[src/rtl/uart_spi_cmd_bridge.sv]
// rtl/uart_spi_cmd_bridge.sv - framed UART command decoder driving one SPI transfer per frame
// Purpose: parses HEADER,ADDR,DATA,CSUM frames from uart_rx. A good frame runs one
//   SPI transfer (upper=ADDR, lower=DATA). Every complete frame is answered over
//   uart_tx with a status byte followed by a data byte.
// Optional feature: define UART_CMD_TIMEOUT_EN to build the inter-byte and
//   SPI-wait timeout counter (TIMEOUT_CLKS clocks).
// Ports:
//   i_clock, i_reset_n                       clock, synchronous active-low reset
//   i_rx_dv, i_rx_byte                       received byte strobe and value
//   o_spi_start, o_spi_upper, o_spi_lower    SPI transfer request and Tx bytes
//   i_spi_busy, i_spi_done, i_spi_rx_byte    SPI status and read-back byte
//   o_tx_dv, o_tx_byte                       uart_tx byte request and byte
//   i_tx_active, i_tx_done                   uart_tx status
//   o_frame_err                              pulse on checksum error or timeout
//   o_busy                                   high whenever the bridge is not idle
module uart_spi_cmd_bridge #(
  parameter logic [7:0] HEADER       = 8'hA5,
  parameter logic [7:0] ACK          = 8'h06,
  parameter logic [7:0] NAK          = 8'h15,
  parameter int         TIMEOUT_CLKS = 17360
) (
  input  logic       i_clock,
  input  logic       i_reset_n,
  input  logic       i_rx_dv,
  input  logic [7:0] i_rx_byte,
  output logic       o_spi_start,
  output logic [7:0] o_spi_upper,
  output logic [7:0] o_spi_lower,
  input  logic       i_spi_busy,
  input  logic       i_spi_done,
  input  logic [7:0] i_spi_rx_byte,
  output logic       o_tx_dv,
  output logic [7:0] o_tx_byte,
  input  logic       i_tx_active,
  input  logic       i_tx_done,
  output logic       o_frame_err,
  output logic       o_busy
);

  typedef enum logic [3:0] {
    S_IDLE, S_GET_ADDR, S_GET_DATA, S_GET_CSUM, S_SPI_START,
    S_SPI_WAIT, S_TX_STAT, S_TX_STAT_W, S_TX_DATA, S_TX_DATA_W
  } state_e;

  state_e     state_q;
  logic [7:0] status_q;
  logic [7:0] reply_q;
  logic       spi_start_q;
  logic [7:0] spi_upper_q;
  logic [7:0] spi_lower_q;
  logic       tx_dv_q;
  logic [7:0] tx_byte_q;
  logic       frame_err_q;
  logic       timeout_hit;

`ifdef UART_CMD_TIMEOUT_EN
  localparam int TW = $clog2(TIMEOUT_CLKS + 1);

  logic [TW-1:0] tmr_q;
  logic          in_get;
  logic          timed;

  assign in_get = (state_q == S_GET_ADDR) || (state_q == S_GET_DATA) || (state_q == S_GET_CSUM);
  assign timed  = in_get || (state_q == S_SPI_WAIT);
  // Fires on the TIMEOUT_CLKS-th silent clock; the FSM checks the byte/done first,
  // so a byte arriving in the expiry cycle still wins.
  assign timeout_hit = timed && (tmr_q == TW'(TIMEOUT_CLKS - 1));

  // Cleared outside the timed states so each GET_*/SPI_WAIT stay starts from zero.
  always_ff @(posedge i_clock) begin
    if (!i_reset_n || !timed || (in_get && i_rx_dv)) begin
      tmr_q <= '0;
    end else if (tmr_q != TW'(TIMEOUT_CLKS - 1)) begin
      tmr_q <= tmr_q + 1'b1;
    end
  end
`else
  logic [31:0] unused_timeout_clks;

  assign unused_timeout_clks = TIMEOUT_CLKS;
  assign timeout_hit         = 1'b0;
`endif

  always_ff @(posedge i_clock) begin
    if (!i_reset_n) begin
      state_q     <= S_IDLE;
      status_q    <= '0;
      reply_q     <= '0;
      spi_start_q <= 1'b0;
      spi_upper_q <= '0;
      spi_lower_q <= '0;
      tx_dv_q     <= 1'b0;
      tx_byte_q   <= '0;
      frame_err_q <= 1'b0;
    end else begin
      spi_start_q <= 1'b0;
      tx_dv_q     <= 1'b0;
      frame_err_q <= 1'b0;
      case (state_q)
        S_IDLE: begin
          if (i_rx_dv && (i_rx_byte == HEADER)) state_q <= S_GET_ADDR;
        end
        S_GET_ADDR: begin
          if (i_rx_dv) begin
            spi_upper_q <= i_rx_byte;
            state_q     <= S_GET_DATA;
          end else if (timeout_hit) begin
            frame_err_q <= 1'b1;
            state_q     <= S_IDLE;
          end
        end
        S_GET_DATA: begin
          if (i_rx_dv) begin
            spi_lower_q <= i_rx_byte;
            state_q     <= S_GET_CSUM;
          end else if (timeout_hit) begin
            frame_err_q <= 1'b1;
            state_q     <= S_IDLE;
          end
        end
        S_GET_CSUM: begin
          if (i_rx_dv) begin
            if ((HEADER ^ spi_upper_q ^ spi_lower_q) == i_rx_byte) begin
              state_q <= S_SPI_START;
            end else begin
              frame_err_q <= 1'b1;
              status_q    <= NAK;
              reply_q     <= '0;
              state_q     <= S_TX_STAT;
            end
          end else if (timeout_hit) begin
            frame_err_q <= 1'b1;
            state_q     <= S_IDLE;
          end
        end
        S_SPI_START: begin
          if (!i_spi_busy) begin
            spi_start_q <= 1'b1;
            state_q     <= S_SPI_WAIT;
          end
        end
        S_SPI_WAIT: begin
          if (i_spi_done) begin
            status_q <= ACK;
            reply_q  <= i_spi_rx_byte;
            // Launch the status byte directly when uart_tx is free so the reply
            // starts one clock after spi done instead of two.
            if (!i_tx_active) begin
              tx_byte_q <= ACK;
              tx_dv_q   <= 1'b1;
              state_q   <= S_TX_STAT_W;
            end else begin
              state_q <= S_TX_STAT;
            end
          end else if (timeout_hit) begin
            frame_err_q <= 1'b1;
            status_q    <= NAK;
            reply_q     <= '0;
            state_q     <= S_TX_STAT;
          end
        end
        S_TX_STAT: begin
          if (!i_tx_active) begin
            tx_byte_q <= status_q;
            tx_dv_q   <= 1'b1;
            state_q   <= S_TX_STAT_W;
          end
        end
        S_TX_STAT_W: begin
          if (i_tx_done) state_q <= S_TX_DATA;
        end
        S_TX_DATA: begin
          if (!i_tx_active) begin
            tx_byte_q <= reply_q;
            tx_dv_q   <= 1'b1;
            state_q   <= S_TX_DATA_W;
          end
        end
        S_TX_DATA_W: begin
          if (i_tx_done) state_q <= S_IDLE;
        end
        default: state_q <= S_IDLE;
      endcase
    end
  end

  assign o_spi_start = spi_start_q;
  assign o_spi_upper = spi_upper_q;
  assign o_spi_lower = spi_lower_q;
  assign o_tx_dv     = tx_dv_q;
  assign o_tx_byte   = tx_byte_q;
  assign o_frame_err = frame_err_q;
  assign o_busy      = (state_q != S_IDLE);

endmodule

[config.mk]
export PLATFORM = ihp-sg13g2
export DESIGN_NAME = uart_spi_cmd_bridge
export DESIGN_NICKNAME = d
export VERILOG_FILES = /design/src/rtl/uart_spi_cmd_bridge.sv
export SDC_FILE = /design/constraint.sdc
export NUM_CORES = 1
export LEC_CHECK = 0
export BUFFER_PORTS_ARGS = -buffer_cell sg13g2_buf_2
export CORE_MARGIN = 20
export CORE_UTILIZATION = 59
export CTS_CLUSTER_DIAMETER = 60
export CTS_CLUSTER_SIZE = 6
export DETAILED_ROUTE_END_ITERATION = 8
export PLACE_DENSITY = 0.83
export SETUP_SLACK_MARGIN = 0.3
export SKIP_CTS_REPAIR_TIMING = 1
export SLEW_MARGIN = 25
export SYNTH_ARGS = -nofsm -noshare
export SYNTH_HDL_FRONTEND = slang
export SYNTH_SLANG_ARGS = --single-unit
[constraint.sdc]
create_clock -name i_clock -period 2.7 [get_ports i_clock]
set_clock_uncertainty 0.05 [all_clocks]
set_input_delay 0.27 -clock i_clock [delete_from_list [all_inputs] [get_ports i_clock]]
set_output_delay 0.27 -clock i_clock [all_outputs]
set_load 0.01 [all_outputs]
# Word level (Yosys, flattened, before mapping)
# Cells that the tools add are included.
dict set report op_classes {
  div 0
  add_sub_neg 0
  shift 0
  n_mul 0
  reduce_logical 13
  mux 31
  n_eq_ne 23
  magnitude_cmp 0
  n_bitwise 2
}
# operator count
set ops {}
lappend ops {{$mux W8} 10}
lappend ops {{$mux W4} 10}
lappend ops {{$pmux W4 S10} 1}
lappend ops {{$pmux W8 S2} 2}
lappend ops {{$ne A2 B2 Y1 const B} 12}
lappend ops {{$pmux W8 S3} 1}
lappend ops {{$eq A4 B3 Y1 const B} 4}
lappend ops {{$reduce_and A10 Y1} 1}
lappend ops {{$eq A4 B2 Y1 const B} 2}
lappend ops {{$eq A4 B4 Y1 const B} 2}
lappend ops {{$eq A8 B8 Y1} 1}
lappend ops {{$eq A8 B8 Y1 const B} 1}
lappend ops {{$xor A8 B8 Y8} 1}
lappend ops {{$reduce_and A2 Y1} 3}
lappend ops {{$mux W1} 5}
lappend ops {{$reduce_and A5 Y1} 1}
lappend ops {{$eq A4 B1 Y1 const B} 1}
lappend ops {{$logic_not A4 Y1} 1}
lappend ops {{$not A4 Y4} 1}
lappend ops {{$reduce_and A4 Y1} 1}
lappend ops {{$reduce_bool A4 Y1} 1}
lappend ops {{$reduce_and A3 Y1} 1}
lappend ops {{$reduce_bool A3 Y1} 1}
lappend ops {{$mux W2} 1}
lappend ops {{4 further kinds} 4}
dict set report word_totals {
  latchBits 0
  reg_bits 47
  output_inout_bits 28
  inputBits 23
  word_cells 78
  rom_bits 0
  memories 0
  ramBits 0
}

# Logic depth before layout (Yosys ltp)
dict set report logic_depth {
  word_depth 6
  ltp_mapped 8
  depth_no_buf 6
}

# Least setup slack after synthesis
# OpenSTA, ideal clock, no wires.
dict set report synth_path {
  kind {input port to flip-flop}
  from {input port i_rx_byte[2]}
  to {register state_q[2]}
  n_path_buf 0
  cell_stages 6
  t_required_ns 2.525
  setup_time_ns 0.125
  t_arrival_ns 1.004
  path_slack_ns 1.521
  path_cell_list {nor2b_1 > and4_1 > a21oi_1 > nor3_2 > mux2_1 > a21oi_2}
}
dict set report synth_via {
  elab_chain_cells 4
}
# element line_no
set synth_lines {}
lappend synth_lines {{start, declared} 25} ;# input logic [7:0] i_rx_byte,
lappend synth_lines {{$eq A8 B8 Y1} 101} ;# if (i_rx_dv && (i_rx_byte == HEADER)) state_q <= S_GET_ADDR;
lappend synth_lines {{$logic_and A1 B1 Y1} 101}
lappend synth_lines {{$ne A2 B2 Y1 (no line)} n/a}
lappend synth_lines {{$reduce_and A10 Y1 (no line)} n/a}
lappend synth_lines {{end signal, assigned} 101}
lappend synth_lines {{end signal, assigned} 106} ;# state_q <= S_GET_DATA;
lappend synth_lines {{end signal, assigned} 109} ;# state_q <= S_IDLE;
lappend synth_lines {{end, declared} 45} ;# state_e state_q;
# Every way passes these cells.
# A chain may end at the register's enable or synchronous reset.

# Worst setup path in the final report
dict set report layout_path {
  from {register state_q[2]}
  to {register reply_q[3]}
}
dict set report layout_via {
  elab_chain_cells 3
  elab_cells_between_ends 8
  cone_classes {5 x eq/ne; 1 x mux; 2 x reduce/logical}
}
# element line_no
set layout_lines {}
lappend layout_lines {{start signal, assigned} 86} ;# state_q <= S_IDLE;
lappend layout_lines {{start signal, assigned} 101}
lappend layout_lines {{start signal, assigned} 106}
lappend layout_lines {{$eq A4 B2 Y1 / $eq A4 B3 Y1 (equally long branches)} 99} ;# case (state_q)
lappend layout_lines {{$ne A2 B2 Y1 (no line) / $reduce_bool A2 Y1 (equally long branches)} n/a}
lappend layout_lines {{$reduce_and A4 Y1 (no line)} n/a}
lappend layout_lines {{end signal, assigned} 145} ;# reply_q <= i_spi_rx_byte;
lappend layout_lines {{end, declared} 47} ;# logic [7:0] reply_q;
# Parallel ways exist; a longest one is shown, timed or not.

==> metrics.txt <==
Port Buf Inserts=50; cell row count=21; fraction of final layout cells sized beyond drive strength 1=approximately a fifth; CTS root buf=sg13g2_buf_4; RSZ-0062 raised after global routing=no; switching share of total power=a little under a fifth; internal portion of total power=between 1 and 1.5 mW; static leakage power=about 120 nW; register share of total power=between 60% and 70%; number of cells traversed by the worst hold path=3; Max IR drop VDD=approximately 3400 µV; Max transition margin=89.4%; sort of element at the end of the critical path=register; kind of critical path=register to register; GP Congestion=around 0.54; Max Fclk=between 600 and 700 MHz; flop and latch count out of synthesis=42; Critical Path Start Type=register; cell count after synthesis=~250; Critical R2R Capture=reply_q[3]; Min-Delay Startpoint=i_spi_rx_byte[0]; Worst path slowest cell=sg13g2_dfrbpq_1; Crit path required time=2.74 ns; DRC violation count after routing=0; Compound-Gate Fraction of Synth Area=between 10% and 20%; Clock Tree Buf Depth=2; Floorplan Core Area=~6600 µm²; pins over their fanout limit=0; area of the die=between 15000 and 20000 µm²; Max FO, Critical Path=8; register area share after synthesis=between 50% and 60%; area share of and/or/nand/nor cells after synthesis=about a quarter; Vias/cell=between 5 and 6; total clock sinks=42; worst slack on hold paths=0.149 ns; starting density of the core=62.3%; number of antenna violations at the first check in global routing=0; Net count, final=between 300 and 400; total grt overflow=0; Power Dens Cells=about 260 nW/µm²; mean cell area of the mapped netlist=roughly 16 µm²; number of iterations in the first detailed-routing pass=4; die extent in x=between 100 and 150 µm; endpoints failing hold=0; critical register-to-register path startpoint=state_q[2]; hold crit path type=input pin to register; average wire per standard cell=approximately 22 µm; reported net switching power=around 230 µW; total number of H-tree levels=3; number of non-filler instances in the completed layout=360; outcome=completed; part of the power in combinational logic=roughly a tenth; post-synthesis mux area share=2.21%; main combinational cell family by area after synthesis=simple AND/OR/NAND/NOR gates; total half-perimeter wirelength after legalization and detailed placement=around 6300 µm; worst reg-to-reg setup slack=approximately 1.3 ns; final setup violation count=0; number of global-route vias before repair=1948; well tap count=0; hold path endpoint=reply_q[0]; diode insertion count for antenna repair=0; combined area of all synthesized cells=around 4000 µm²; final critical-path share of the clock period=between 50% and 60%; layout overhead on the synthesized area=21.7%; first-pass GRT wire length=around 13000 µm; Placed Cells=345; clock period minus worst slack=approximately 1.4 ns; die span in y=approximately 120 µm; critical path's largest stage delay=approximately 0.24 ns; CTS tree=built; count of distinct cell types in the synthesized netlist=33; register clock-pin slew on the reported worst setup and hold paths=roughly 0.050 ns; XOR/XNOR Fraction of Synth Area=5.66%; drt initial violations=88; setup TNS=0 ns; Pins Over Slew Limit=0; critical path, cell by cell=buf_1, nor2b_1, a22oi_1, nor3_2, a21o_1, a21oi_2, o21ai_1; global-route total usage across every layer=around 7.4%; vias after detailed routing=1916; clock buffer count from CTS=9; I/O pin total=a little over 50; number of synthesis warnings=1; Worst EP arrival=around 1.5 ns; largest net degree at the start of global routing=9; part of the power in the clock network=21.6%; clock latency on the worst-skew pair=about 0.23 ns; number of max-cap violations=0; Routed Wire Length=between 7000 and 8000 µm; Worst Reg-to-Reg Cells=7; measured slew at the worst slew-check pin=~0.27 ns; Final ANT Viol Nets=0
cell families (layout without fill, tap and decap cells):
kind of cell,count (synthesis),in the layout
AO/OA/AOI/OAI,53,53
XOR/XNOR,16,16
buffers and inverters,24,91
flip-flops,42,42
multiplexers,5,5
other,1,42
AND/OR/NAND/NOR,111,111
cell usage in the layout (no fill, tap or decap), drive strengths merged:
master	n
xnor2	12
and2	4
dfrbpq	42
and4	1
nand3	5
buf	72
a21o	5
and3	5
or2	2
o21ai	16
inv	19
xor2	4
a221oi	1
nand2b	12
nor3	14
a21oi	30
nand2	28
nor4	2
nand3b	1
mux2	5
tiehi	42
nor2b	12
nor2	22
nand4	3
a22oi	1
worst max-delay path, delay by kind of cell (launching register included):
kind / cells / cell delay (ns)
simple gates: 2 / 0.34
flops: 1 / 0.24
compound gates: 4 / 0.50
buf+inv: 1 / 0.18
cell type report:
cell class / instances / area, µm²
clock buffer: 9 / 131
clock inverter: 6 / 32.7
fill: 297 / 1600
inverter: 13 / 76.2
multi-input combinational: 185 / 1840
sequential: 42 / 2060
tie: 42 / 305
timing repair buffer: 63 / 548
worst max path at each step:
stage | startpoint | end | slack [ns] | depth (start not counted)
finish | state_q[2] | reply_q[3] | 1.26 | 7
CTS | state_q[2] | reply_q[3] | 1.26 | 7
global placement | i_rx_byte[2] | status_q[1] | 1.29 | 7
detailed placement | i_rx_byte[4] | reply_q[3] | 1.27 | 7
global route | state_q[3] | o_frame_err | 1.10 | 7
floorplan | i_rx_byte[2] | state_q[2] | 1.52 | 6
cells in the mapped netlist:
library cell     number  area [µm²]
sg13g2_dfrbpq_1      42        2060
sg13g2_nand2_1       27         196
sg13g2_a21oi_1       26         236
sg13g2_nor2_1        21         152
sg13g2_o21ai_1       16         145
sg13g2_inv_1         12        65.3
sg13g2_nand2b_1      12         109
sg13g2_xnor2_1       12         174
sg13g2_nor2b_1       11        99.8
sg13g2_nor3_1        10        90.7
sg13g2_buf_1          8        58.1
sg13g2_a21o_1         5        63.5
sg13g2_and3_1         5        63.5
sg13g2_mux2_1         5        90.7
sg13g2_nand3_1        5        45.4
sg13g2_a21oi_2        4        58.1
sg13g2_and2_1         4        36.3
sg13g2_nor3_2         4        65.3
sg13g2_xor2_1         4        58.1
sg13g2_nand4_1        3        32.7
sg13g2_buf_8          2        47.2
sg13g2_nor4_1         2        21.8
sg13g2_or2_1          2        18.1
sg13g2_a221oi_1       1        14.5
sg13g2_a22oi_1        1        10.8
sg13g2_and4_1         1        14.5
sg13g2_buf_4          1        14.5
sg13g2_inv_4          1        10.9
sg13g2_nand2_2        1        10.9
sg13g2_nand3b_1       1        12.7
sg13g2_nor2_2         1        10.9
sg13g2_nor2b_2        1        12.7
sg13g2_tiehi          1        7.26
power by group through the flow:
stage	Sequential, mW	Clock, mW	Combinational, mW
after global placement	0.882	0	0.128
after global routing	0.871	0.311	0.147
after floorplan	0.882	0	0.0880
after CTS	0.871	0.282	0.132
final	0.871	0.276	0.133
after detailed placement	0.883	0	0.131
through the flow:
| stage | utilization [%] | power [mW] | instance area [µm²] | setup WS, ns |
|---|---|---|---|---|
| after floorplan | - | 0.970 | 4400 | 1.52 |
| after global placement | 73.3 | 1.01 | 4830 | 1.29 |
| after detailed placement | 73.3 | 1.01 | 4830 | 1.27 |
| after CTS | 75.8 | 1.29 | 4990 | 1.26 |
| after global routing | 75.8 | 1.33 | 4990 | 1.10 |
| final | 75.8 | 1.28 | 4990 | 1.26 |
metal layers:
| metal | track usage, % | vias to the layer above | wire length [µm] |
|---|---|---|---|
| Metal1 | - | 1047 | - |
| Metal2 | 20.4 | 834 | 4490 |
| Metal3 | 10.5 | 35 | 3230 |
| Metal4 | 0 | 0 | 170 |
| Metal5 | 0 | - | 0 |
state kept, by name, summed over array words and instances (netlist names):
register and flops:
o_spi_start 1, o_tx_byte 8, reply_q 8, o_frame_err 1
o_tx_dv 1, state_q 4, o_spi_lower 8, status_q 3
o_spi_upper 8
Power figures use the tool's default switching activity.
